[src/rtl/rw_init_pkg.sv]
// Shared constants for the read/write en/rdy initiator: default widths,
// command opcodes and the supported read-latency ceiling.
package rw_init_pkg;
    localparam int   ADDR_W_DEF = 3;
    localparam int   DATA_W_DEF = 1;
    localparam logic OP_READ    = 1'b0;
    localparam logic OP_WRITE   = 1'b1;
    localparam int   RD_LAT_MAX = 7;
endpackage

[src/rtl/rw_rsp_fifo.sv]
// Synchronous response FIFO with an exposed occupancy count; pointers wrap
// modulo the power-of-two depth.
module rw_rsp_fifo
    import rw_init_pkg::*;
#(
    parameter int  DATA_W    = DATA_W_DEF,
    parameter int  RSP_DEPTH = 4,
    localparam int CW        = $clog2(RSP_DEPTH) + 1
) (
    input  logic              CLK,
    input  logic              RST,
    input  logic              push,
    input  logic [DATA_W-1:0] push_data,
    input  logic              pop,
    output logic [DATA_W-1:0] head_data,
    output logic [CW-1:0]     count
);
    localparam int            PW   = $clog2(RSP_DEPTH);
    localparam logic [CW-1:0] FULL = CW'(RSP_DEPTH);

    logic [DATA_W-1:0] mem [RSP_DEPTH];
    logic [PW-1:0]     wr_ptr;
    logic [PW-1:0]     rd_ptr;

    always_ff @(posedge CLK or posedge RST) begin
        if (RST) begin
            wr_ptr <= '0;
            rd_ptr <= '0;
            count  <= '0;
        end else begin
            if (push) wr_ptr <= wr_ptr + PW'(1);
            if (pop)  rd_ptr <= rd_ptr + PW'(1);
            case ({push, pop})
                2'b10:   count <= count + CW'(1);
                2'b01:   count <= count - CW'(1);
                default: count <= count;
            endcase
        end
    end

    // Storage carries data only, so it is left out of reset.
    always_ff @(posedge CLK) begin
        if (push) mem[wr_ptr] <= push_data;
    end

    assign head_data = mem[rd_ptr];

    a_no_overflow: assert property (@(posedge CLK) disable iff (RST)
        !(push && !pop && count == FULL));
endmodule

[src/rtl/rw_initiator.sv]
// Requester for the en/rdy read/write target bus: one-entry command hold,
// credit-limited read issue, fixed-latency capture and in-order responses.
module rw_initiator
    import rw_init_pkg::*;
#(
    parameter int ADDR_W    = ADDR_W_DEF,
    parameter int DATA_W    = DATA_W_DEF,
    parameter int RD_LAT    = 2,
    parameter int RSP_DEPTH = 4
) (
    input  logic              CLK,
    input  logic              RST,
    input  logic              cmd_valid,
    output logic              cmd_ready,
    input  logic              cmd_write,
    input  logic [ADDR_W-1:0] cmd_addr,
    input  logic [DATA_W-1:0] cmd_wdata,
    output logic              rsp_valid,
    input  logic              rsp_ready,
    output logic [DATA_W-1:0] rsp_data,
    output logic [ADDR_W-1:0] read_address,
    output logic              read_en,
    input  logic              read_rdy,
    input  logic [DATA_W-1:0] read_data,
    output logic [ADDR_W-1:0] write_address,
    output logic [DATA_W-1:0] write_data,
    output logic              write_en,
    input  logic              write_rdy,
    output logic              busy
);
    localparam int            CW      = $clog2(RSP_DEPTH) + 1;
    localparam logic [CW:0]   DEPTH_C = (CW + 1)'(RSP_DEPTH);

    logic              hold_valid;
    logic              hold_write;
    logic [ADDR_W-1:0] hold_addr;
    logic [DATA_W-1:0] hold_wdata;
    logic              issue;
    logic              credit_ok;
    logic              cap_push;
    logic [DATA_W-1:0] cap_data;
    logic [CW-1:0]     rsp_count;
    logic [CW-1:0]     inflight;
    logic              rsp_pop;

    // A read may only go out if its response already has a FIFO slot reserved.
    assign credit_ok = ({1'b0, rsp_count} + {1'b0, inflight}) < DEPTH_C;
    assign write_en  = hold_valid & (hold_write == OP_WRITE) & write_rdy;
    assign read_en   = hold_valid & (hold_write == OP_READ) & read_rdy & credit_ok;
    assign issue     = read_en | write_en;
    assign cmd_ready = !hold_valid | issue;

    assign read_address  = hold_addr;
    assign write_address = hold_addr;
    assign write_data    = hold_wdata;

    always_ff @(posedge CLK or posedge RST) begin
        if (RST) begin
            hold_valid <= 1'b0;
            hold_write <= OP_READ;
            hold_addr  <= '0;
            hold_wdata <= '0;
        end else if (cmd_valid && cmd_ready) begin
            hold_valid <= 1'b1;
            hold_write <= cmd_write;
            hold_addr  <= cmd_addr;
            hold_wdata <= cmd_wdata;
        end else if (issue) begin
            hold_valid <= 1'b0;
        end
    end

    if (RD_LAT == 0) begin : g_lat0
        assign cap_push = read_en;
        assign cap_data = read_data;
        assign inflight = '0;
    end else begin : g_lat
        logic [RD_LAT-1:0] flags;

        always_ff @(posedge CLK or posedge RST) begin
            if (RST) flags <= '0;
            else     flags <= (flags << 1) | RD_LAT'(read_en);
        end

        always_comb begin
            inflight = '0;
            for (int i = 0; i < RD_LAT; i++) inflight = inflight + CW'(flags[i]);
        end

        assign cap_push = flags[RD_LAT-1];
        assign cap_data = read_data;
    end

    assign rsp_valid = (rsp_count != '0);
    assign rsp_pop   = rsp_valid & rsp_ready;
    assign busy      = hold_valid | (inflight != '0) | (rsp_count != '0);

    rw_rsp_fifo #(
        .DATA_W   (DATA_W),
        .RSP_DEPTH(RSP_DEPTH)
    ) u_rsp_fifo (
        .CLK      (CLK),
        .RST      (RST),
        .push     (cap_push),
        .push_data(cap_data),
        .pop      (rsp_pop),
        .head_data(rsp_data),
        .count    (rsp_count)
    );
endmodule

[config.mk]
export PLATFORM = ihp-sg13g2
export DESIGN_NAME = rw_initiator
export DESIGN_NICKNAME = d
export VERILOG_FILES = /design/src/rtl/rw_init_pkg.sv /design/src/rtl/rw_rsp_fifo.sv /design/src/rtl/rw_initiator.sv
export SDC_FILE = /design/constraint.sdc
export NUM_CORES = 1
export LEC_CHECK = 0
export BUFFER_PORTS_ARGS = -buffer_cell sg13g2_buf_4
export CORE_MARGIN = 20
export CORE_UTILIZATION = 40
export DETAILED_ROUTE_END_ITERATION = 12
export PLACE_DENSITY = 0.6
export SLEW_MARGIN = 30
export SYNTH_ARGS = -nofsm -noshare
export SYNTH_HDL_FRONTEND = slang
export SYNTH_SLANG_ARGS = --single-unit
export TNS_END_PERCENT = 5
[constraint.sdc]
create_clock -name CLK -period 2.4 [get_ports CLK]
set_clock_uncertainty 0.2 [all_clocks]
set_input_delay 0.24 -clock CLK [delete_from_list [all_inputs] [get_ports CLK]]
set_output_delay 0.24 -clock CLK [all_outputs]
set_load 0.05 [all_outputs]
== Yosys cells after proc, flatten, opt, wreduce, memory -nomap -nowiden ==
Memories as Yosys holds them, arrays and structs flattened.
Cells that the tools add are included.

* Reduce and logical (&&, ||, !) cells: 6
* Bitwise gates (word level): 12
* Add/sub/neg operators: 6
* Eq/ne operators: 2
* Muxes and demuxes: 5
* $lt $le $gt $ge: 1

{| class="wikitable"
|+ Operators with widths
! cell !! count
|-
| 1-bit AND || 6
|-
| 3-bit one-hot mux with 2 select lines || 1
|-
| 3-bit nonzero test || 2
|-
| 2-bit by 1-bit adder with 2-bit output (second input constant) || 2
|-
| 3-bit by 3-bit adder with 4-bit output || 1
|-
| 4-bit by 3-bit < comparator with 1-bit output (second input constant) || 1
|-
| 1-bit 2-to-1 mux || 4
|-
| 1-bit OR || 4
|-
| 2-bit nonzero test || 2
|-
| 3-bit by 1-bit adder with 3-bit output (second input constant) || 1
|-
| 3-bit by 1-bit subtractor with 3-bit output (second input constant) || 1
|-
| 1-bit by 1-bit adder with 2-bit output || 1
|-
| 2-bit by 1-bit equality test with 1-bit output (second input constant) || 1
|-
| 2-bit equality test (second input constant) || 1
|-
| 2-bit by 1-bit OR with 2-bit output || 1
|-
| 1-bit logical AND || 1
|-
| 1-bit logical NOT || 1
|-
| 1-bit inverter || 1
|}

* Input bits: 12
* Bits in registers: 15
* Bits in writable memories: 4
* Memories kept: 1
* Output and inout port bits: 13

{| class="wikitable"
|+ Memory list
! memory !! words !! bits a word !! rd ports !! clocked after Yosys merged registers in !! write ports !! RTL line !! RTL
|-
| u_rsp_fifo.mem || 4 || 1 || 1 || 0 || 1 || rw_rsp_fifo.sv:21 || <nowiki>logic [DATA_W-1:0] mem [RSP_DEPTH];</nowiki>
|}

== Depth between registers and ports, before layout ==
Gate-level depths: netlist of run 1.

* Word-level depth: 8
* Gate-level depth with buffers: 5
* Gate-level depth less buffers: 4

== Hierarchy ==
Synthesis of run 1 repeated with hierarchy kept, for this count alone.

* Cell total of the unflattened synthesis: 103
* Area total of the unflattened synthesis: 1894.0 um^2

{| class="wikitable"
|+ By module, submodules not included
! module !! cells each !! times used !! area an instance (um^2)
|-
| rw_rsp_fifo || 40 || 1 || 965.2
|-
| rw_initiator || 63 || 1 || 928.8
|}

== Worst setup path after synthesis of run 1 ==
Ideal clock, no wire load.

* Kind: reg-to-output
* Start point: register u_rsp_fifo.count[0]
* End point: output busy
* Slack: 0.962 ns
* Arrival time: 0.998 ns
* Cell stages (with the launch flop): 4
* Cells stage by stage: dfrbpq_1 nor2_1 nand2b_1 or4_1

* Longest elaborated chain between the ends: 2

{| class="wikitable"
|+ RTL lines
! item !! RTL line !! RTL
|-
| start: declaration || rw_rsp_fifo.sv:16 || <nowiki>output logic [CW-1:0] count</nowiki>
|-
| start signal: assignment || rw_rsp_fifo.sv:34 || <nowiki>2'b10: count <= count + CW'(1);</nowiki>
|-
| start signal: assignment || rw_rsp_fifo.sv:35 || <nowiki>2'b01: count <= count - CW'(1);</nowiki>
|-
| start signal: assignment || rw_rsp_fifo.sv:36 || <nowiki>default: count <= count;</nowiki>
|-
| 3-bit nonzero test || n/a ||
|-
| named net rsp_valid || rw_initiator.sv:18 || <nowiki>output logic rsp_valid,</nowiki>
|-
| 1-bit OR || rw_initiator.sv:96 || <nowiki>assign busy = hold_valid | (inflight != '0) | (rsp_count != '0);</nowiki>
|-
| end: declaration || rw_initiator.sv:29 || <nowiki>output logic busy</nowiki>
|}

The timed path passes the listed nets, and every way through them passes these cells.

== Final worst setup path of run 1 ==
* Start point: register hold_valid
* End point: output cmd_ready

* Longest elaborated chain between the ends: 5
* Elaborated cells between the ends (all ways): 8

{| class="wikitable"
|+ RTL lines
! item !! RTL line !! RTL
|-
| start: declaration || rw_initiator.sv:34 || <nowiki>logic hold_valid;</nowiki>
|-
| start signal: assignment || rw_initiator.sv:59 || <nowiki>hold_valid <= 1'b0;</nowiki>
|-
| start signal: assignment || rw_initiator.sv:64 || <nowiki>hold_valid <= 1'b1;</nowiki>
|-
| start signal: assignment || rw_initiator.sv:69 || <nowiki>hold_valid <= 1'b0;</nowiki>
|-
| 1-bit AND (3 in series) || rw_initiator.sv:49 || <nowiki>assign read_en = hold_valid & (hold_write == OP_READ) & read_rdy & credit_ok;</nowiki>
|-
| 1-bit OR || rw_initiator.sv:50 || <nowiki>assign issue = read_en | write_en;</nowiki>
|-
| 1-bit OR * || rw_initiator.sv:51 || <nowiki>assign cmd_ready = !hold_valid | issue;</nowiki>
|-
| end: declaration || rw_initiator.sv:14 || <nowiki>output logic cmd_ready,</nowiki>
|}

Every way passes the cells marked *; elsewhere a longest branch is shown, timed or not.

==> impl_metrics.toml, run 1 <==
[global_route]
grt_pass1_vias = 885
grt_pass1_wl_um = 5558
grt_overflow_total = 0
grt_use_total_pct = 4.336
grt_start_max_net_pins = 9
grt_antenna_before_repair = 0

[timing]
tns_ps = 0
period_share_pct = 65.11
fmax_mhz = 639.9
finalSetupViolCount = 0
rsz0062_at_grt = "no"
period_minus_slack_ps = 1563
slew_headroom_pct = 90.60
setup_ws_ps = 837.4
fanout_violations = 0
drv_slew = 0
max_slew.worst_pin.slew_ps = 235.7
hold_violations = 0

[detailed_routing]
routed_wl_um = 3380
routedWlPerCell_um = 23.80
avgViaCountPerCell = 6.077
route.detailed.drc = 0
drtIter0Drc = 50
antenna_left = 0
firstDrtPassIters = 4
num_vias = 863

[cts]
holdBufCountCts = 0
insertion_delay_ps = 190
clockBufferDepth = 2
cts.reportedPaths.clkPinSlew_ps = 60
post_cts_resized = 0
cts_buffers = 5
cts_max_level = 2
cts_root_buf = "buf_2"
clock-sinks = 19
cts_setup_buffers = 0
cts_tree = "done"

[placement]
port_buffers = 24
dpl_cell_area_um2 = 2214
dp_hpwl_um = 2656
gp_congestion = 0.5266
place_ws_ps = 1060
placed_cells = 136

[floorplan]
fp.dieArea_um2 = 11760
taps = 0
ios = 25
die_y_um = 108.5
rows = 17
die_x_um = 108.5
initial_utilization_pct = 42.79
design.core.area_um2 = 4380

[critical_path]
arrival_ps = 1120
endpoint_kind = "output port"
startpoint_type = "register"
path_class = "register to output port"
cp_data_required_time_ps = 1960
path_max_fanout = 8

[hold_path]
holdCritPathClass = "register to register"

[synth]
yosysUniqueCellTypes = 29
synth_area_um2 = 1874
synth_seq_area_share_pct = 49.66
postSynthAreaPerCell_um2 = 16.73
synth_ff_type = "dfrbpq_1"
synth.ff_latch_count = 19
syn_inst = 112
synth-warning-count = 1

[power]
total_power_mw = 1.395
p_seq_share_pct = 51.2
p_switching_mw = 0.4893
power_density_nw_per_um2 = 615.9
p_int_mw = 0.9052
power.leakage_nw = 144.0
combPwrFrac_pct = 40.9
switching_share_pct = 35.09
p_clk_share_pct = 7.9
ir_worst_vdd_mv = 3.211

[finish]
num-fill-cells = 256
antenna_cells = 0
area_growth_pct = 20.81
fin_area_um2 = 2264
stdcell_count = 142
layout.nets = 155
layout-drive-gt1-share_pct = 22.54

[run]
maxCapViolCount = 0

[status]
status = "complete, no violations"
power groups by stage:
| stage | logic [mW] | registers (mW) | clock network (mW) |
|---|---|---|---|
| after floorplan | 0.364 | 0.746 | 0 |
| after global placement | 0.573 | 0.720 | 0 |
| after detailed placement | 0.574 | 0.725 | 0 |
| after CTS | 0.578 | 0.716 | 0.115 |
| after global routing | 0.616 | 0.729 | 0.130 |
| final | 0.571 | 0.714 | 0.110 |
stage by stage:
stage	hold WS [ps]	util, %
detailed placement	24.23	50.54
global placement	22.39	50.54
CTS	37.70	51.70
global route	14.31	51.70
finish	39.39	51.70
floorplan	11.83	-
cells in the final DEF (no fill, tap or decap):
cell type,n
tiehi,4
nor3_1,7
nor2b_1,1
mux4_1,1
and4_1,1
nand3b_1,1
buf_4,24
nand3_1,15
xor2_1,2
a221oi_1,4
or4_1,1
xnor2_1,4
nand4_1,1
a21o_1,1
inv_1,9
nor2_1,4
nand2_1,10
dfrbpq_1,19
mux2_1,4
nand2b_1,2
a21oi_2,1
and2_1,1
o21ai_1,5
a22oi_1,1
or2_1,1
buf_1,3
buf_2,5
nand2b_2,2
a21oi_1,8
metal layers:
metal / vias to the layer above / track usage [%] / wire length, um
Metal1: 464 / - / -
Metal3: 13 / 6.389 / 1422
Metal2: 386 / 11.65 / 1913
Metal4: 0 / 0 / 43
Metal5: - / 0 / 0
kinds of logic (layout without fill, tap and decap cells):
logic type / Yosys count / after routing / share of synthesized area, %
buf+inv: 14 / 41 / 5.131
other cells: 1 / 4 / 0.3872
xor+xnor: 6 / 6 / 4.647
flops: 19 / 19 / 49.66
compound gates: 20 / 20 / 11.42
simple gates: 47 / 47 / 22.85
mux: 5 / 5 / 5.905
final timing paths:
| kind | cells past startpoint | startpoint | endpoint | slack, ps |
|---|---|---|---|---|
| min in group asynchronous | 2 | RST | u_rsp_fifo.wr_ptr[0] | 220 |
| worst max register to register | 4 | g_lat.flags[1] | u_rsp_fifo.mem[0] | 1230 |
| worst max-delay path | 4 | hold_valid | cmd_ready | 840 |
| worst min register to register | 0 | g_lat.flags[0] | g_lat.flags[1] | 40 |
| max in group asynchronous | 3 | RST | g_lat.flags[0] | 1480 |
| worst min-delay path | 0 | g_lat.flags[0] | g_lat.flags[1] | 40 |
registers in the layout, indices dropped and copies added, names as in the netlist:
name and flops:
read_address 3, u_rsp_fifo.count 3, u_rsp_fifo.wr_ptr 2, u_rsp_fifo.rd_ptr 2
g_lat.flags 2, hold_write 1, u_rsp_fifo.mem 4, hold_valid 1
write_data 1
synthesized netlist by cell type, drive strengths merged (2+ instances only):
library cell | n | area [um2]
nand2b | 4 | 47.17
a221oi | 4 | 58.06
buf | 6 | 52.62
nand3 | 15 | 136.1
mux2 | 4 | 72.58
nor2 | 4 | 29.03
inv | 8 | 43.55
a21oi | 9 | 87.09
nand2 | 10 | 72.58
xor2 | 2 | 29.03
nor3 | 7 | 63.50
xnor2 | 4 | 58.06
o21ai | 5 | 45.36
dfrbpq | 19 | 930.8
critical path, stage by stage, from the launching register on:
cell and delay, ps:
dfrbpq_1 280, nand2b_2 120, or2_1 190, o21ai_1 160
buf_4 170
layout make-up:
cell class / count / area (um2) / area share (%)
flip-flops and latches: 19 / 930.8 / 41.11
multi-input cells: 78 / 840.1 / 37.10
repair buffers: 27 / 370.1 / 16.35
clock buffers: 5 / 45.36 / 2.003
inverters: 8 / 43.55 / 1.923
tie cells: 4 / 29.03 / 1.282
clock inverters: 1 / 5.443 / 0.2404
No activity file was read; power rests on OpenSTA's default activity.
==> inputs of run 2 (changes only) <==
- PLACE_DENSITY: 0.6 -> 0.63
- clock period: 2.4 -> 1.4 ns (I/O delays scaled with it)
==> run 2 against run 1 <==
  * Via count up 5.4%
  * Sequential cell count unchanged
  * Wire length grew 6.1%
  * Sequential power increased by 72%
  * Utilization increased by 2.0 points
  * Worst hold slack got worse by 30 ps
  * Setup slack worse by 780 ps
  * Register-to-register slack got worse by 1000 ps
  * Combinational power increased by 77%
  * Final area grew 3.8%
  * Global-route usage grew 0.23 points
  * Critical path type unchanged
  * Critical endpoint unchanged
==> impl_metrics.toml, run 2 (same netlist as run 1, synthesis figures left out) <==
[cts]
cts_root_buf = "buf_2"
cts_buffers = 5
clock-sinks = 19
cts.reportedPaths.clkPinSlew_ps = 60
cts_max_level = 2
insertion_delay_ps = 190
cts_tree = "done"
clockBufferDepth = 2

[floorplan]
design.core.area_um2 = 4380
die_y_um = 108.5
fp.dieArea_um2 = 11760
initial_utilization_pct = 42.79
rows = 17
die_x_um = 108.5
ios = 25
taps = 0

[finish]
final_cell_mix = "24 x buf_4, 16 x dfrbpq_1, 15 x nand3_1"
area_growth_pct = 25.46
largest_register_ffs = 4
final_common_cell = "buf_4"
layout.nets = 162
largest_register = "u_rsp_fifo.mem"
layout-drive-gt1-share_pct = 24.83
stdcell_count = 149
antenna_cells = 0

[critical_path]
arrival_ps = 1000
critPathSlowestCell = "dfrbpq_1"
endpoint_kind = "output port"
r2r_setup_slack_ps = 230
crit_buf_inv = 1
cp_top_family = "simple AND/OR/NAND/NOR gates"
r2r_start = "g_lat.flags[1]"
cpPeakStageDelay_ps = 210
cp_cell_sequence = "nand2b_2 -> or2_1 -> o21ai_1 -> buf_4"
path_class = "register to output port"
ff2ff_path_depth = 4
path_max_fanout = 6
startpoint_type = "register"
cp_data_required_time_ps = 1060
r2r_end = "read_address[2]"

[detailed_routing]
antenna_left = 0
drtIter0Drc = 61
route.detailed.drc = 0
routedWlPerCell_um = 24.07
num_vias = 910
firstDrtPassIters = 4
routed_wl_um = 3587
avgViaCountPerCell = 6.107

[placement]
place_ws_ps = 183.8
dp_hpwl_um = 2861
gp_congestion = 0.5390
placed_cells = 136
port_buffers = 24

[global_route]
grt_use_total_pct = 4.561
grt_pass1_vias = 909
grt_antenna_before_repair = 0
grt_pass1_wl_um = 5882
grt_overflow_total = 0
grt_start_max_net_pins = 9

[timing]
setup_ws_ps = 61.37
period_minus_slack_ps = 1339
slew_headroom_pct = 91.20
fmax_mhz = 747.0
finalSetupViolCount = 0
rsz0062_at_grt = "yes"
hold_violations = 0
drv_slew = 0
fanout_violations = 0
period_share_pct = 95.62
max_slew.worst_pin.slew_ps = 220.6

[power]
ir_worst_vdd_mv = 10.49
power_density_nw_per_um2 = 1032
power.leakage_nw = 138.8

[hold_path]
min_from = "cmd_valid"
holdCritPathClass = "primary input to register"
hold_end = "hold_write"
holdPathStages = 3

[status]
status = "complete, no violations"

[run]
maxCapViolCount = 0
-- run 2: routing by layer --
layer	share of wire, %	GRT usage, %	up-vias	wire length (um)
Metal1	-	-	479	-
Metal2	55	12.42	406	1964
Metal3	42	6.599	25	1502
Metal4	3.3	0	0	120
Metal5	0	0	-	0
-- run 2: worst max path at each step --
stage,start,to,depth (start not counted)
after floorplan,hold_valid,hold_valid,5
after global placement,hold_valid,cmd_ready,4
after detailed placement,hold_valid,cmd_ready,4
after CTS,u_rsp_fifo.count[0],read_en,5
after global routing,hold_write,cmd_ready,4
final,hold_write,cmd_ready,4
-- run 2: worst reg2reg max path, delay by kind of cell (launching register included) --
kind | cells | stage delay [ps]
DFF | 1 | 280
and+or+nand+nor | 1 | 110
AOI/OAI and AO/OA | 3 | 470
-- run 2: what timing repair did --
action / CTS / global route
setup buffers: 1 / 3
pin swaps: 3 / 4
hold endpoints to repair: 9 / 0
hold buffers: 3 / 0
gates cloned: 0 / 0
resized for setup: 1 / 3
setup endpoints to repair: 2 / 3
-- run 2: per-stage QoR --
| stage | power [mW] | utilization, % | cell area [um2] | hold slack (ps) | TNS [ps] |
|---|---|---|---|---|---|
| after floorplan | 1.903 | - | 1896 | 11.83 | 0 |
| after global placement | 2.216 | 50.58 | 2215 | 22.95 | 0 |
| after detailed placement | 2.232 | 50.58 | 2215 | 22.19 | 0 |
| after CTS | 2.429 | 53.07 | 2324 | 6.215 | 0 |
| after global routing | 2.563 | 53.69 | 2351 | 4.787 | -29.25 |
| final | 2.426 | 53.69 | 2351 | 9.526 | 0 |
-- run 2: final cells by class --
type                    count  area (um2)
tie cells                   4       29.03
inverters                   8       43.55
clock buffers               5       45.36
multi-input cells          78       841.9
repair buffers             34       450.0
fillers                   257        2029
clock inverters             1       5.443
flip-flops and latches     19       936.2
-- run 2: power by group --
part / switching [mW] / internal (mW)
Sequential: 0.162 / 1.07
Combinational: 0.571 / 0.434
Clock: 0.116 / 0.0732
==> inputs of run 3 (changes only) <==
- CELL_PAD_IN_SITES_DETAIL_PLACEMENT: unset -> 2
- CELL_PAD_IN_SITES_GLOBAL_PLACEMENT: unset -> 2
- CORE_MARGIN: 20 -> 35
- CORE_UTILIZATION: 40 -> 32
- PLACE_DENSITY: 0.63 -> 0.75
==> run 3 against run 2 <==
  * Maximum frequency increased by 0.86%
  * Final cell count increased by 5.4%
  * Final area increased by 4.2%
  * Total power increased by 5.9%
  * First-iteration DRC count decreased by 23%
  * Die area increased by 83%
  * Critical path depth increased by 1
  * Register-to-register slack got worse by 90 ps
  * Count of clock-buffer cells in the layout unchanged
  * Global-route usage decreased by 1.6 points
  * Setup slack improved by 11 ps
  * Critical endpoint unchanged
==> impl_metrics.toml, run 3 (same netlist as run 1, synthesis figures left out) <==
[timing]
slew_headroom_pct = 93.16
tns_ps = 0
holdWs_ps = 34.52
period_minus_slack_ps = 1327
max_slew.worst_pin.slew_ps = 171.5
drv_slew = 0
rsz0062_at_grt = "yes"
period_share_pct = 94.80
finalSetupViolCount = 0
setup_ws_ps = 72.84
fmax_mhz = 753.5
fanout_violations = 0
hold_violations = 0

[detailed_routing]
route.detailed.drc = 0
wl_metal3_um = 1862
routed.top_layer = "Metal4"
antenna_left = 0
firstDrtPassIters = 4
num_vias = 929
wl_metal2_um = 2699
avgViaCountPerCell = 5.917
dr_wl_metal4_um = 23
drtIter0Drc = 47
routedWlPerCell_um = 29.21
routed_wl_um = 4586

[power]
power_density_nw_per_um2 = 1049
ir_worst_vdd_mv = 6.145
total_power_mw = 2.569
power.leakage_nw = 198.6

[finish]
final_util_pct = 44.69
stdcell_count = 157
layout.nets = 170
area_growth_pct = 30.69
layout-drive-gt1-share_pct = 24.84
fin_area_um2 = 2449
largest_register = "u_rsp_fifo.mem"
final_cell_mix = "29 x buf_4, 15 x nand3_1, 15 x dfrbpq_1"
final_common_cell = "buf_4"
largest_register_ffs = 4
antenna_cells = 0

[global_route]
grt_overflow_total = 0
grt_antenna_before_repair = 0
grt_start_max_net_pins = 9
grt_use_total_pct = 2.945
grt_pass1_vias = 1024
grt_pass1_wl_um = 7005

[status]
status = "complete, no violations"

[hold_path]
holdCritPathClass = "primary input to register"

[placement]
place_ws_ps = 109.1
placed_cells = 137
dp_hpwl_um = 3642
dpl_cell_area_um2 = 2223
gp_congestion = 0.5023
port_buffers = 24

[cts]
clockBufferDepth = 2
cts_max_level = 2
cts_root_buf = "buf_4"
cts_buffers = 5
cts.reportedPaths.clkPinSlew_ps = 40
insertion_delay_ps = 190
clock-sinks = 19
cts_tree = "done"

[critical_path]
arrival_ps = 990
path_max_fanout = 4
endpoint_kind = "output port"
startpoint_type = "register"
path_class = "register to output port"
cp_data_required_time_ps = 1060

[floorplan]
ios = 25
design.core.area_um2 = 5481
die_y_um = 146.5
rows = 19
taps = 0
die_x_um = 146.5
fp.dieArea_um2 = 21470
initial_utilization_pct = 34.19

[run]
maxCapViolCount = 0
-- run 3: cell type report --
type / instances / area, um2
fillers: 369 / 3032
multi-input cells: 78 / 843.7
flip-flops and latches: 19 / 938.0
repair buffers: 42 / 517.1
clock inverters: 1 / 5.443
inverters: 8 / 43.55
tie cells: 4 / 29.03
clock buffers: 5 / 72.58
-- run 3: layer usage --
layer | track usage, % | vias to the layer above
Metal4 | 0 | 0
Metal2 | 7.455 | 430
Metal5 | 0 | -
Metal1 | - | 495
Metal3 | 4.616 | 4
-- run 3: power by group --
group | switching (mW) | total (mW) | internal, mW
combinational | 0.619 | 1.08 | 0.460
sequential | 0.160 | 1.24 | 1.07
clock | 0.122 | 0.255 | 0.133
-- run 3: worst paths after layout --
kind                                     start                    to  slack (ps)  cells after the start
min reg2reg                     g_lat.flags[0]        g_lat.flags[1]          40                      0
min                                  cmd_valid            hold_valid          30                      3
max in group asynchronous                  RST   u_rsp_fifo.count[1]         730                      3
max reg2reg                         hold_valid            hold_write         140                      5
max                        u_rsp_fifo.count[0]             cmd_ready          70                      5
min in group asynchronous                  RST  u_rsp_fifo.wr_ptr[1]          70                      2
-- run 3: worst max-delay path, stage by stage, from the launching register on --
cell and delay (ps):
dfrbpq_2 200, o21ai_1 130, buf_1 110, a21oi_2 60, o21ai_1 130, buf_4 170
-- run 3: timing repair --
item | in CTS | in global routing
setup buffers | 4 | 6
setup endpoints to repair | 2 | 3
hold endpoints to repair | 8 | 0
resized for setup | 3 | 3
pin swaps | 3 | 3
hold buffers | 4 | 0
